**config.mk**
```make
export PLATFORM = asap7
export DESIGN_NAME = priority_encoder_rr
export DESIGN_NICKNAME = d
export VERILOG_FILES = /design/src/rtl/priority_encoder_rr.sv
export SDC_FILE = /design/constraint.sdc
export NUM_CORES = 1
export LEC_CHECK = 0
export BUFFER_PORTS_ARGS = -buffer_cell BUFx4_ASAP7_75t_R
export CAP_MARGIN = 20
export CORE_UTILIZATION = 35
export CORNER = TC
export DETAILED_ROUTE_END_ITERATION = 10
export PLACE_DENSITY = 0.62
export SETUP_SLACK_MARGIN = 30.0
export SKIP_CTS_REPAIR_TIMING = 1
export SYNTH_ARGS = -nofsm -noshare
export SYNTH_HDL_FRONTEND = slang
export SYNTH_SLANG_ARGS = --single-unit
```
**constraint.sdc**
```tcl
# times in ps, capacitances in fF
create_clock -name clk -period 840 [get_ports clk]
set_clock_uncertainty 10 [all_clocks]
set_input_delay 126 -clock clk [delete_from_list [all_inputs] [get_ports clk]]
set_output_delay 126 -clock clk [all_outputs]
set_load 5 [all_outputs]
```
**src/rtl/priority_encoder_rr.sv**
```systemverilog
// ============================================================================
// priority_encoder_rr : N-input fixed/round-robin priority encoder, registered
// Revision: 1.0
// ============================================================================
`default_nettype none

module priority_encoder_rr #(
  parameter  int N = 8,
  localparam int W = $clog2(N)
) (
  input  logic         clk,
  input  logic         rst_n,
  input  logic [N-1:0] req,
  input  logic         mode,
  input  logic         out_ready,
  output logic         out_valid,
  output logic [W-1:0] out_idx,
  output logic [N-1:0] out_onehot
);

  logic         out_valid_q,  out_valid_d;
  logic [W-1:0] out_idx_q,    out_idx_d;
  logic [N-1:0] out_onehot_q, out_onehot_d;
  logic [W-1:0] ptr_q,        ptr_d;

  logic [W-1:0] fix_idx;
  logic [W-1:0] rr_idx;
  logic [W-1:0] win_idx;
  logic [N-1:0] win_onehot;
  logic         any_req;
  logic         slot_free;
  int           rr_best;
  int           ptr_int;

  // Distance of candidate i behind the pointer; the pointer itself is farthest.
  function automatic int rr_dist(input int i, input int p);
    return (i < p) ? (p - i) : (p - i + N);
  endfunction

  always_comb begin
    fix_idx = '0;
    for (int i = 0; i < N; i++) begin
      if (req[i]) fix_idx = W'(i);
    end
  end

  always_comb begin
    rr_idx  = '0;
    rr_best = N + 1;
    ptr_int = int'(ptr_q);
    for (int i = 0; i < N; i++) begin
      if (req[i] && (rr_dist(i, ptr_int) < rr_best)) begin
        rr_best = rr_dist(i, ptr_int);
        rr_idx  = W'(i);
      end
    end
  end

  assign any_req   = |req;
  assign win_idx   = mode ? rr_idx : fix_idx;
  assign slot_free = ~out_valid_q | out_ready;

  always_comb begin
    win_onehot = '0;
    for (int i = 0; i < N; i++) begin
      win_onehot[i] = (win_idx == W'(i));
    end
  end

  always_comb begin
    out_valid_d  = out_valid_q;
    out_idx_d    = out_idx_q;
    out_onehot_d = out_onehot_q;
    ptr_d        = ptr_q;
    if (slot_free) begin
      if (any_req) begin
        out_valid_d  = 1'b1;
        out_idx_d    = win_idx;
        out_onehot_d = win_onehot;
        ptr_d        = win_idx;
      end else begin
        // Idle cycle: outputs clear but the fairness pointer is kept.
        out_valid_d  = 1'b0;
        out_idx_d    = '0;
        out_onehot_d = '0;
      end
    end
  end

  always_ff @(posedge clk or negedge rst_n) begin
    if (!rst_n) begin
      out_valid_q  <= 1'b0;
      out_idx_q    <= '0;
      out_onehot_q <= '0;
      ptr_q        <= '0;
    end else begin
      out_valid_q  <= out_valid_d;
      out_idx_q    <= out_idx_d;
      out_onehot_q <= out_onehot_d;
      ptr_q        <= ptr_d;
    end
  end

  assign out_valid  = out_valid_q;
  assign out_idx    = out_idx_q;
  assign out_onehot = out_onehot_q;

endmodule

`default_nettype wire

```
Word level (Yosys, flattened, before mapping)
Index checks and enable logic that the tools add are counted.

word-level totals
  register bits = 15
  word-level logic and storage cells = 86
  output and inout bits = 12

operators by class
  reduce and logical (&&, ||, !) cells = 11
  mux-type cells = 32
  magnitude comparators = 15
  bitwise operators = 2
  eq/ne operators = 7
  add/subtract/negate cells = 15

operators by type and width
  kind                                                                            count
  32-bit 2-to-1 mux                                                               12
  32-bit less-than comparator                                                     7
  4-bit by 5-bit adder with 6-bit output (second input constant)                  7
  3-bit 2-to-1 mux                                                                13
  32-bit by 5-bit less-than comparator with 1-bit output (second input constant)  1
  3-bit by 3-bit subtractor with 4-bit output (second input constant)             4
  3-bit equality test (second input constant)                                     4
  5-bit 2-to-1 mux                                                                2
  3-bit less-than comparator (first input constant)                               3
  1-bit logical AND                                                               8
  8-bit 2-to-1 mux                                                                1
  8-bit OR reduction                                                              1
  3-bit by 2-bit subtractor with 4-bit output (second input constant)             2
  3-bit by 2-bit equality test with 1-bit output (second input constant)          2
  1-bit by 3-bit less-than comparator with 1-bit output (first input constant)    2
  2-bit by 3-bit less-than comparator with 1-bit output (first input constant)    2
  3-bit by 4-bit adder with 5-bit output (second input constant)                  1
  3-bit by 1-bit subtractor with 4-bit output (second input constant)             1
  3-bit by 1-bit equality test with 1-bit output (second input constant)          1
  3-bit zero test                                                                 1
  1-bit 2-to-1 mux                                                                3
  2-bit 2-to-1 mux                                                                1
  2-bit AND reduction                                                             1
  1-bit NOT                                                                       1
  1-bit OR                                                                        1

Longest topological paths before layout
Gate-level depths: netlist (run 1).

  depth after elaboration = 29
  depth in mapped cells = 9
  depth with buffers taken out = 8

Worst setup path before layout (run 1)
OpenSTA, ideal clock, no wires.

  path kind = input-to-reg
  start = input req[0]
  end = register out_onehot_q[1] (netlist: out_onehot[1])
  data required time = 807.6 ps
  setup slack = 429.3 ps
  data arrival time = 378.4 ps
  cell stages on the path = 9
  library setup time = 22.4 ps
  cells stage by stage = BUFx6f -> OR2x2 -> AND2x4 -> AO221x1 -> AO32x1 -> AO32x1 -> AO22x1 -> AOI22x1 -> AO32x1

between the ends
  longest elaborated chain between the ends = 26

ends and longest elaborated chain
  what                                            RTL line  text
  start: declaration                              13        input logic [N-1:0] req,
  1-bit logical AND                               52        if (req[i] && (rr_dist(i, ptr_int) < rr_best)) begin
  5-bit 2-to-1 mux                                52
  32-bit less-than comparator                     52
  1-bit logical AND                               52
  32-bit 2-to-1 mux                               52
  32-bit less-than comparator                     52
  1-bit logical AND                               52
  32-bit 2-to-1 mux                               52
  [10 not listed]                                 n/a
  1-bit logical AND                               52
  32-bit 2-to-1 mux                               52
  32-bit less-than comparator                     52
  1-bit logical AND                               52
  3-bit 2-to-1 mux                                52
  3-bit 2-to-1 mux                                60        assign win_idx = mode ? rr_idx : fix_idx;
  3-bit by 1-bit equality test with 1-bit output  66        win_onehot[i] = (win_idx == W'(i));
  8-bit 2-to-1 mux (*)                            76        if (any_req) begin
  end signal: assignment                          99        out_onehot_q <= out_onehot_d;
  end: declaration                                23        logic [N-1:0] out_onehot_q, out_onehot_d;

Every way passes the cells marked *; elsewhere a longest branch is shown, timed or not.
A chain may end at the register's enable or synchronous reset.

Final worst setup path (run 1)
  start = register ptr_q[1]
  end = register out_onehot_q[3] (netlist: out_onehot[3])

between the ends
  longest elaborated chain between the ends = 29

ends and longest elaborated chain
  what                                                                                                             RTL line  text
  start: declaration                                                                                               24        logic [W-1:0] ptr_q, ptr_d;
  start signal: assignment                                                                                         100       ptr_q <= ptr_d;
  3-bit by 4-bit adder with 5-bit output or 1-bit by 3-bit less-than comparator with 1-bit output (tied branches)  37        return (i < p) ? (p - i) : (p - i + N);
  5-bit 2-to-1 mux                                                                                                 37
  32-bit by 5-bit less-than comparator with 1-bit output                                                           52
  1-bit logical AND                                                                                                52
  5-bit 2-to-1 mux                                                                                                 52
  32-bit less-than comparator                                                                                      52
  1-bit logical AND                                                                                                52
  32-bit 2-to-1 mux                                                                                                52
  [13 not listed]                                                                                                  n/a
  1-bit logical AND                                                                                                52
  32-bit 2-to-1 mux                                                                                                52
  32-bit less-than comparator                                                                                      52
  1-bit logical AND                                                                                                52
  3-bit 2-to-1 mux (*)                                                                                             52
  3-bit 2-to-1 mux (*)                                                                                             60
  3-bit by 2-bit equality test with 1-bit output (*)                                                               66
  8-bit 2-to-1 mux (*)                                                                                             76

Marks and branches as above.

==> out/results.md, run 1 <==
| Parameter | This run | Unit |
|---|---|---|
| Worst max-slew margin expressed relative to the limit | 0.704 | - |
| Maximum clock frequency | 2.44 | GHz |
| Ranking of synthesized cells by area | DFFASRHQNx1_ASAP7_75t_R 35%, AO32x1_ASAP7_75t_R 7.8%, AO21x1_ASAP7_75t_R 6.4%, INVx1_ASAP7_75t_R 5.9%, AND3x1_ASAP7_75t_R 3.7% | - |
| Reg-to-reg critical path startpoint | ptr_q[1] | - |
| Growth of design area from synthesis to finish | 26.0 | % |
| Highest fanout seen on the critical path | 11 | - |
| Clock buffer count from CTS | 3 | - |
| Critical path startpoint category | register | - |
| Aggregate negative setup slack | 0 | ps |
| Path category of the worst min-delay check | reg -> reg | - |
| Overall routing resource usage | 0.0552 | - |
| Type of the setup path with the least slack | reg -> reg | - |
| Status | complete, no violations | - |
| Number of global-route vias before repair | 1302 | - |
| Number of unique standard cell types used by synthesis | 29 | - |
| CTS tree | built | - |
| Count of endpoints failing setup in the final report | 0 | - |
| CORE AREA | 45.9 | sq um |
| Number of top-level pins | 24 | - |
| # DRC | 0 | - |
| Worst Hold Margin | 57.2 | ps |
| Worst setup EP type | register | - |
| Sum of routed wire length over all layers | 337 | um |
| Synth Warn # | 1 | - |
| Post-place instance area | 20.4 | sq um |
| Number of clock sinks | 15 | - |
| Worst-case register-to-register setup slack | 430 | ps |
| Final critical-path share of the clock period | 0.488 | - |
| Number of buffers on the longest clock path | 2 | - |
| Final count of hold timing violations | 0 | - |
| Critical Path RT | 855 | ps |
| Initial detailed-routing violation count | 56 | - |
| Synth Area per Inst | 0.125 | sq um |
| Leakage power | 13.9 | nW |
| Final routed wire length divided by cell count | 1.55 | um |
| Filler cell count | 262 | - |
| Clk pin slew, worst setup/hold paths | 26 | ps |
| Cell type with the largest total area after synthesis | DFFASRHQNx1_ASAP7_75t_R | - |
| Number of standard cells after synthesis | 131 | - |
| Share of Yosys cell area claimed by the top area cell type | 0.347 | - |
| Worst Hold Depth | 2 | - |
| Final critical delay including setup and external delays | 410 | ps |
| Seq/Total Area, Yosys | 0.347 | - |
| # diodes | 0 | - |
| Vias/cell | 6.25 | - |
| Max-cap violations | 0 | - |
| Gp weighted congestion | 0.506 | - |
| Data arrival, critical path | 425 | ps |
| Clock Latency Late Sink | 42 | ps |
| Antenna Nets Post-Route | 0 | - |
| Worst hold path endpoint | out_onehot[6] | - |
| Initial DRT Pass Iterations | 3 | - |
| Register-to-Register Path Depth | 8 | - |
| Finished layout cell area | 20.7 | sq um |
| Total congestion overflow after global routing | 0 | - |
| Total of buffers placed on input and output ports | 23 | - |
| End of the worst register-to-register path | out_onehot[3] | - |
| Via count of the routed design | 1356 | - |
| Row count | 25 | - |
| Horizontal die dimension | 8.85 | um |
| RSZ-0062 raised after global routing | false | - |
| Effective utilization at floorplan | 0.357 | - |
| Share of post-route cells with drive strength above 1 | 0.275 | - |
| Startpoint of the tightest hold check path | out_onehot[6] | - |
| Power density over the cells | 3550 | nW/um^2 |
| Netlist area before placement | 16.4 | sq um |
| First-pass GRT wire length | 554 | um |
| Post-layout power | 73.3 | uW |
| Fraction of the core area covered by cells at the end of the flow | 0.450 | - |
| Peak ir drop on the vdd network | 0.652 | mV |
| Tightest Pin Transition | 94.7 | ps |
| Count of pins over their slew limit | 0 | - |
| Number of synthesized register bits | 15 | - |
| Pin count of the biggest net entering global routing | 16 | - |
| Detailed Place HPWL | 276 | um |
| CTS root buf | BUFx2_ASAP7_75t_R | - |
| Die Y | 8.85 | um |
| Max H-tree Level | 1 | - |
| Die area | 78.2 | sq um |
| Layout Nets | 180 | - |
-- cell families (layout without fill, tap and decap cells) --
group	after synthesis	in the layout	share of synthesized area
other cells	1	15	0.00267
compound gates	43	43	0.302
flops	15	15	0.347
buf+inv	27	49	0.0862
simple gates	45	45	0.262
-- area by class of cell --
cell class / instances / area, sq um / area share
Sequential cell: 15 / 5.69 / 0.275
Tap cell: 50 / 1.46 / 0.0706
Inverter: 22 / 0.962 / 0.0466
Clock buffer: 4 / 0.292 / 0.0141
Multi-Input combinational cell: 88 / 9.26 / 0.448
Tie cell: 15 / 0.656 / 0.0318
Timing Repair Buffer: 23 / 2.35 / 0.114
-- cells in the mapped netlist --
master and instances:
AND2x2_ASAP7_75t_R 6, AND2x4_ASAP7_75t_R 2, AND3x1_ASAP7_75t_R 7, AND4x1_ASAP7_75t_R 2, AND5x1_ASAP7_75t_R 1, AO21x1_ASAP7_75t_R 12, AO221x1_ASAP7_75t_R 4, AO22x1_ASAP7_75t_R 2
AO22x2_ASAP7_75t_R 1, AO31x2_ASAP7_75t_R 1, AO32x1_ASAP7_75t_R 11, AOI21x1_ASAP7_75t_R 4, AOI22x1_ASAP7_75t_R 2, BUFx2_ASAP7_75t_R 3, BUFx3_ASAP7_75t_R 1, BUFx6f_ASAP7_75t_R 1
DFFASRHQNx1_ASAP7_75t_R 15, INVx1_ASAP7_75t_R 22, NAND2x1_ASAP7_75t_R 6, NAND3x1_ASAP7_75t_R 1, NOR2x1_ASAP7_75t_R 7, NOR3x1_ASAP7_75t_R 1, OA211x2_ASAP7_75t_R 1, OA21x2_ASAP7_75t_R 4
OAI21x1_ASAP7_75t_R 1, OR2x2_ASAP7_75t_R 4, OR3x1_ASAP7_75t_R 5, OR4x1_ASAP7_75t_R 3, TIEHIx1_ASAP7_75t_R 1
-- critical path, cell delays in order (launching register included) --
cell	delay, ps
DFFASRHQNx1_ASAP7_75t_R	96
INVx1_ASAP7_75t_R	44
AO21x1_ASAP7_75t_R	37
AO221x1_ASAP7_75t_R	38
AO32x1_ASAP7_75t_R	34
AO32x1_ASAP7_75t_R	39
AO22x1_ASAP7_75t_R	34
AOI22x1_ASAP7_75t_R	28
AO32x1_ASAP7_75t_R	31
-- flip-flops by register name (all words and copies together), names as in the netlist --
| signal | flops |
|---|---|
| out_onehot | 8 |
| out_idx | 3 |
| ptr_q | 3 |
| out_valid | 1 |
-- layer usage --
layer	global-route usage	share of wire	wire length, um	vias up
M1	-	-	-	528
M2	0.111	0.37	124	739
M3	0.117	0.53	178	68
M4	0.0170	0.056	19	21
M5	0.0223	0.045	15	0
M6	0	0	0	0
M7	0	0	0	-
-- per-stage QoR --
stage                     cells  setup WS, ps
after floorplan             145           429
after global placement      213           401
after detailed placement    213           399
after CTS                   217           430
after global routing        217           418
final                       217           430
-- how the worst max path moves through the flow --
stage                     cells past startpoint      from            end  slack (ps)
after CTS                                     8  ptr_q[1]  out_onehot[1]         430
after floorplan                               9    req[0]  out_onehot[1]         429
after global placement                        9    req[0]  out_onehot[5]         401
final                                         8  ptr_q[1]  out_onehot[3]         430
after global routing                          8  ptr_q[1]  out_onehot[3]         418
after detailed placement                      9    req[0]  out_onehot[0]         399
-- placed cells by master (no fill, tap or decap), drive strengths merged, types with 2 or more instances in the layout --
cell | synthesis | routed
TIEHI | 1 | 15
AO221 | 4 | 4
AND2 | 8 | 8
INV | 22 | 22
AOI21 | 4 | 4
OR3 | 5 | 5
OA21 | 4 | 4
OR2 | 4 | 4
DFFASRHQN | 15 | 15
NAND2 | 6 | 6
OR4 | 3 | 3
AO21 | 12 | 12
AO22 | 3 | 3
NOR2 | 7 | 7
AND4 | 2 | 2
AOI22 | 2 | 2
BUF | 5 | 27
AO32 | 11 | 11
AND3 | 7 | 7
-- power breakdown --
group | internal, mW | switching (mW)
clock | 0.00484 | 0.00630
sequential | 0.0208 | 0.00313
combinational | 0.0169 | 0.0213
total | 0.0426 | 0.0307
(Power assumes the default switching activity.)
==> run 2: changes to the inputs <==
ABC_AREA = 1   (was default)
PLACE_DENSITY = 0.63   (was 0.62)
clock period = 350 ps   (was 840 ps; I/O delays follow)
==> out/results.md, run 2 <==
| Parameter | This run | Unit |
|---|---|---|
| Final critical delay including setup and external delays | 422 | ps |
| Antenna Nets Post-Route | 0 | - |
| Initial detailed-routing violation count | 17 | - |
| Highest fanout seen on the critical path | 4 | - |
| Overall routing resource usage | 0.0473 | - |
| Final critical-path share of the clock period | 1.20 | - |
| Share of power burned in combinational logic | 0.638 | - |
| CTS tree | built | - |
| Most common cell after layout, fill and taps aside | INVx1_ASAP7_75t_R | - |
| RSZ-0062 raised after global routing | true | - |
| Critical Path RT | 369 | ps |
| Data arrival, critical path | 440 | ps |
| Xor/xnor share of the synthesized area | 0 | - |
| # DRC | 0 | - |
| Type of the setup path with the least slack | reg -> reg | - |
| Clock network power share | 0.122 | - |
| Leakage power | 19.4 | nW |
| Initial DRT Pass Iterations | 2 | - |
| Path category of the worst min-delay check | in -> async | - |
| Max H-tree Level | 1 | - |
| Detailed Place HPWL | 281 | um |
| Worst slack after detailed placement | -74.0 | ps |
| Clock buffer count from CTS | 3 | - |
| Most used standard cell by instance count after synthesis | INVx1_ASAP7_75t_R | - |
| Synth Area per Inst | 0.118 | sq um |
| Gp weighted congestion | 0.480 | - |
| # diodes | 0 | - |
| Cell types with the highest counts after synthesis | 30 x INVx1_ASAP7_75t_R, 23 x NAND2x1_ASAP7_75t_R, 19 x OAI21x1_ASAP7_75t_R | - |
| Synth Warn # | 1 | - |
| Die Y | 9.31 | um |
| Number of standard cells after synthesis | 159 | - |
| Layout Nets | 232 | - |
| Seq/Total Area, Yosys | 0.304 | - |
| Post-route M2 wirelength | 142 | um |
| Final routed wire length divided by cell count | 1.21 | um |
| Worst setup EP type | register | - |
| Number of top-level pins | 24 | - |
| Net Sw Power | 99.4 | uW |
| Die area | 86.6 | sq um |
| Post-place instance area | 24.4 | sq um |
| Share of total power in sequential cells | 0.240 | - |
| Worst max-slew margin expressed relative to the limit | 0.842 | - |
| Critical path startpoint category | register | - |
| Async set-or-reset flop fraction in the synthesized netlist | 1.00 | - |
| Most frequent cells in the layout | 29 x INVx1_ASAP7_75t_R, 23 x BUFx4_ASAP7_75t_R, 22 x NAND2x1_ASAP7_75t_R | - |
| Total of buffers placed on input and output ports | 23 | - |
| Total instance count after detailed placement | 264 | - |
| Pin count of the biggest net entering global routing | 16 | - |
| Sum of routed wire length over all layers | 328 | um |
| First-pass GRT wire length | 551 | um |
| Final setup margin | -71.6 | ps |
| Number of global-route vias before repair | 1285 | - |
| M3 Routed Length | 148 | um |
| Finished layout cell area | 25.2 | sq um |
| Max-cap violations | 0 | - |
| Row count | 26 | - |
| Non-Filler Instances | 271 | - |
| Maximum clock frequency | 2.37 | GHz |
| Count of pins over their slew limit | 0 | - |
| Clk pin slew, worst setup/hold paths | 27 | ps |
| Peak ir drop on the vdd network | 1.74 | mV |
| Number of unique standard cell types used by synthesis | 29 | - |
| Area fraction in and, or, nand and nor cells after synthesis | 0.315 | - |
| Flip-flop count of the largest register after layout | 8 | - |
| Post-synthesis adder-cell area fraction | 0 | - |
| Total congestion overflow after global routing | 0 | - |
| Number of clock sinks | 15 | - |
| Power density over the cells | 8810 | nW/um^2 |
| Tightest Pin Transition | 50.6 | ps |
| Clock Latency Late Sink | 42 | ps |
| Worst-case register-to-register setup slack | -72 | ps |
| Compound-Gate Fraction of Synth Area | 0.233 | - |
| Count of endpoints failing setup in the final report | 14 | - |
| CORE AREA | 50.8 | sq um |
| Cell internal pwr | 122 | uW |
| Netlist area before placement | 18.7 | sq um |
| Sw Share | 0.448 | - |
| Status | finished, violations left | - |
| Ranking of synthesized cells by area | DFFASRHQNx1_ASAP7_75t_R 30%, OAI21x1_ASAP7_75t_R 12%, NAND2x1_ASAP7_75t_R 11%, INVx1_ASAP7_75t_R 7.0%, AOI21x1_ASAP7_75t_R 5.6% | - |
| Via count of the routed design | 1439 | - |
| Filler cell count | 304 | - |
| Number of synthesized register bits | 15 | - |
| Number of buffers on the longest clock path | 2 | - |
| Share of Yosys cell area claimed by the top area cell type | 0.304 | - |
| Share of post-route cells with drive strength above 1 | 0.370 | - |
| Violated checks | setup timing | - |
| Vias/cell | 5.31 | - |
| Effective utilization at floorplan | 0.368 | - |
| Combinational family with the most area after synthesis | simple AND/OR/NAND/NOR gates | - |
| Commonest register cell after synthesis | DFFASRHQNx1_ASAP7_75t_R | - |
| Cell type with the largest total area after synthesis | DFFASRHQNx1_ASAP7_75t_R | - |
| Routed M4 length | 20 | um |
| Growth of design area from synthesis to finish | 34.6 | % |
| Horizontal die dimension | 9.31 | um |
| CTS root buf | BUFx2_ASAP7_75t_R | - |
| Final count of hold timing violations | 0 | - |
-- run 2: final cells by class --
class,instances,area (sq um),area share
inverters,39,1.95,0.0776
clock buffers,4,0.292,0.0116
tie cells,15,0.656,0.0261
well taps,52,1.52,0.0603
flip-flops and latches,15,5.69,0.226
multi-input cells,99,10.5,0.415
repair buffers,47,4.61,0.183
-- run 2: path summary, 6_finish.rpt --
path,end,cells after the start,start
worst max-delay path,ptr_q[1],16,ptr_q[1]
worst min-delay path,out_idx[2],2,rst_n
worst max register to register,ptr_q[1],16,ptr_q[1]
worst min register to register,out_idx[2],2,out_idx[2]
max in group asynchronous,out_onehot[7],2,rst_n
min in group clk,ptr_q[2],4,out_ready
-- run 2: routing by layer --
metal,vias up,share of wire,global-route usage
M1,593,-,-
M2,773,0.43,0.117
M3,57,0.45,0.0847
M4,16,0.061,0.00750
M5,0,0.052,0.0225
M6,0,0,0
M7,-,0,0
-- run 2: kinds of logic (layout without fill, tap and decap cells) --
| family | after synthesis | after routing |
|---|---|---|
| flip-flops | 15 | 15 |
| other | 1 | 15 |
| buffers and inverters | 44 | 90 |
| AO/OA/AOI/OAI | 39 | 39 |
| AND/OR/NAND/NOR | 60 | 60 |
-- run 2: power groups by stage --
stage                     combinational [mW]  sequential [mW]  clock [mW]
after floorplan                        0.103           0.0539           0
after global placement                 0.138           0.0543           0
after detailed placement               0.138           0.0545           0
after CTS                              0.138           0.0532      0.0276
after global routing                   0.148           0.0537      0.0290
final                                  0.141           0.0533      0.0271
-- run 2: worst max-delay path, cell delays in order, from the launching register on --
cell and delay, ps:
DFFASRHQNx1_ASAP7_75t_R 64, BUFx6f_ASAP7_75t_R 25, BUFx3_ASAP7_75t_R 21, OR3x1_ASAP7_75t_R 36
NAND2x1_ASAP7_75t_R 17, NOR3x1_ASAP7_75t_R 21, OAI21x1_ASAP7_75t_R 20, NAND2x1_ASAP7_75t_R 16
OAI21x1_ASAP7_75t_R 23, INVx2_ASAP7_75t_R 13, AOI21x1_ASAP7_75t_R 27, NAND2x2_ASAP7_75t_R 17
OAI21x1_ASAP7_75t_R 17, INVx1_ASAP7_75t_R 12, AOI21x1_ASAP7_75t_R 22, BUFx3_ASAP7_75t_R 25
AO21x1_ASAP7_75t_R 19
-- run 2: metrics by stage --
step	util	hold slack, ps	TNS (ps)	power [mW]
finish	0.495	14.4	-925	0.222
global route	0.495	13.0	-1137	0.230
CTS	0.487	-1.88	-956	0.219
detailed placement	0.481	49.7	-935	0.192
global placement	0.481	49.7	-906	0.192
floorplan	-	21.3	-604	0.157
==> run 3: changes to the inputs <==
CORE_ASPECT_RATIO = 0.8   (was default)
PLACE_DENSITY = default   (was 0.63)
==> out/results.md, run 3 (synthesis results as in run 2) <==
| Parameter | This run | Unit |
|---|---|---|
| Status | finished, violations left | - |
| Violated checks | setup timing | - |
| Flip-flop count of the largest register after layout | 8 | - |
| Final count of hold timing violations | 0 | - |
| Reg-to-reg critical path startpoint | ptr_q[1] | - |
| CP max stage delay | 63 | ps |
| Highest fanout seen on the critical path | 4 | - |
| Final critical-path share of the clock period | 1.21 | - |
| Horizontal die dimension | 10.2 | um |
| Worst setup EP type | register | - |
| Peak ir drop on the vdd network | 1.90 | mV |
| Initial detailed-routing violation count | 23 | - |
| CTS tree | built | - |
| Clock buffer count from CTS | 3 | - |
| Fraction of the core area covered by cells at the end of the flow | 0.499 | - |
| RSZ-0062 raised after global routing | true | - |
| Total congestion overflow after global routing | 0 | - |
| Die Y | 8.54 | um |
| Gp weighted congestion | 0.548 | - |
| Leakage power | 19.6 | nW |
| Growth of design area from synthesis to finish | 34.3 | % |
| Row count | 23 | - |
| Critical path, cell by cell | BUFx6f -> BUFx6f -> NOR2x2 -> NAND2x1 -> AOI21x1 -> NOR2x2 -> INVx2 -> NOR2x2 -> INVx2 -> OAI21x1 -> INVx1 -> OAI21x1 -> AOI21x1 -> NAND2x2 -> NOR2x2 -> INVx2 -> AOI21x1 -> BUFx3 -> AO21x1 | - |
| Clock Latency Late Sink | 44 | ps |
| Type of the setup path with the least slack | reg -> reg | - |
| Pin count of the biggest net entering global routing | 16 | - |
| Vias/cell | 5.49 | - |
| Antenna Nets Post-Route | 0 | - |
| Share of post-route cells with drive strength above 1 | 0.374 | - |
| Number of buffers on the longest clock path | 2 | - |
| # diodes | 0 | - |
| Final routed wire length divided by cell count | 1.35 | um |
| Worst-case register-to-register setup slack | -73 | ps |
| Count of endpoints failing setup in the final report | 14 | - |
| Detailed Place HPWL | 313 | um |
| Number of global-route vias before repair | 1375 | - |
| Aggregate negative setup slack | -956 | ps |
| Worst max-slew margin expressed relative to the limit | 0.837 | - |
| Power density over the cells | 9010 | nW/um^2 |
| Data arrival, critical path | 443 | ps |
| Path category of the worst min-delay check | in -> async | - |
| Die area | 86.8 | sq um |
| Maximum clock frequency | 2.36 | GHz |
| Most frequent cells in the layout | 29 x INVx1_ASAP7_75t_R, 23 x BUFx4_ASAP7_75t_R, 22 x NAND2x1_ASAP7_75t_R | - |
| Overall routing resource usage | 0.0530 | - |
| Most common cell type on the critical path | NOR2x2_ASAP7_75t_R | - |
| CORE AREA | 50.3 | sq um |
| Tightest Pin Transition | 52.2 | ps |
| Number of clock sinks | 15 | - |
| Count of pins over their slew limit | 0 | - |
| CTS root buf | BUFx2_ASAP7_75t_R | - |
| End of the worst register-to-register path | ptr_q[0] | - |
| Sum of routed wire length over all layers | 359 | um |
| Total of buffers placed on input and output ports | 23 | - |
| Final setup margin | -73.3 | ps |
| Critical path startpoint category | register | - |
| Crit path max-delay cell type | DFFASRHQNx1_ASAP7_75t_R | - |
| Most common cell after layout, fill and taps aside | INVx1_ASAP7_75t_R | - |
| # DRC | 0 | - |
| Final critical delay including setup and external delays | 423 | ps |
| Via count of the routed design | 1456 | - |
| Layout Nets | 232 | - |
| Effective utilization at floorplan | 0.372 | - |
| Number of top-level pins | 24 | - |
| Initial DRT Pass Iterations | 3 | - |
| First-pass GRT wire length | 584 | um |
| Max H-tree Level | 1 | - |
| Critical Path RT | 369 | ps |
| Max-cap violations | 0 | - |
| Clk pin slew, worst setup/hold paths | 27 | ps |
| Register-to-Register Path Depth | 19 | - |
-- run 3: worst max-delay path by stage --
stage,start,end,slack (ps)
5_1_grt,ptr_q[2],ptr_q[0],-89
3_5_place_dp,ptr_q[1],out_onehot[4],-73
2_1_floorplan,ptr_q[0],out_onehot[2],-54
6_report,ptr_q[1],ptr_q[0],-73
4_1_cts,ptr_q[1],out_onehot[4],-73
3_3_place_gp,ptr_q[1],out_onehot[6],-68
-- run 3: routing by layer --
| layer | up-vias | GRT usage | routed length, um |
|---|---|---|---|
| M1 | 593 | - | - |
| M3 | 58 | 0.106 | 178 |
| M5 | 0 | 0.0191 | 17 |
| M4 | 21 | 0.0153 | 21 |
| M2 | 784 | 0.118 | 142 |
| M7 | - | 0 | 0 |
| M6 | 0 | 0 | 0 |
-- run 3: power by group --
part           leakage (nW)  switching (mW)  internal, mW
sequential             2.52         0.00310        0.0501
clock                 0.273          0.0165        0.0116
combinational          16.8          0.0828        0.0620
total                  19.6           0.102         0.124
-- run 3: final cells by class --
| cell class | instances | area, sq um |
|---|---|---|
| Fill cell | 267 | 25.2 |
| Multi-Input combinational cell | 99 | 10.5 |
| Sequential cell | 15 | 5.69 |
| Timing Repair Buffer | 47 | 4.67 |
| Inverter | 39 | 1.95 |
| Tap cell | 46 | 1.34 |
| Tie cell | 15 | 0.656 |
| Clock buffer | 4 | 0.292 |
-- run 3: through the flow --
stage | area, sq um | hold slack (ps) | setup slack [ps] | std cells | total power [mW]
floorplan | 19.3 | 21.3 | -54.0 | 173 | 0.157
global placement | 24.1 | 49.5 | -67.8 | 256 | 0.192
detailed placement | 24.1 | 49.7 | -73.1 | 256 | 0.194
CTS | 24.4 | -2.84 | -73.5 | 260 | 0.221
global route | 25.1 | 9.83 | -89.4 | 265 | 0.235
finish | 25.1 | 12.3 | -73.3 | 265 | 0.226
-- run 3: critical path, delay by kind of cell, from the launching register on --
family,cells,cell delay [ps]
AND/OR/NAND/NOR,6,91
flip-flops,1,63
buffers and inverters,7,114
AO/OA/AOI/OAI,6,126
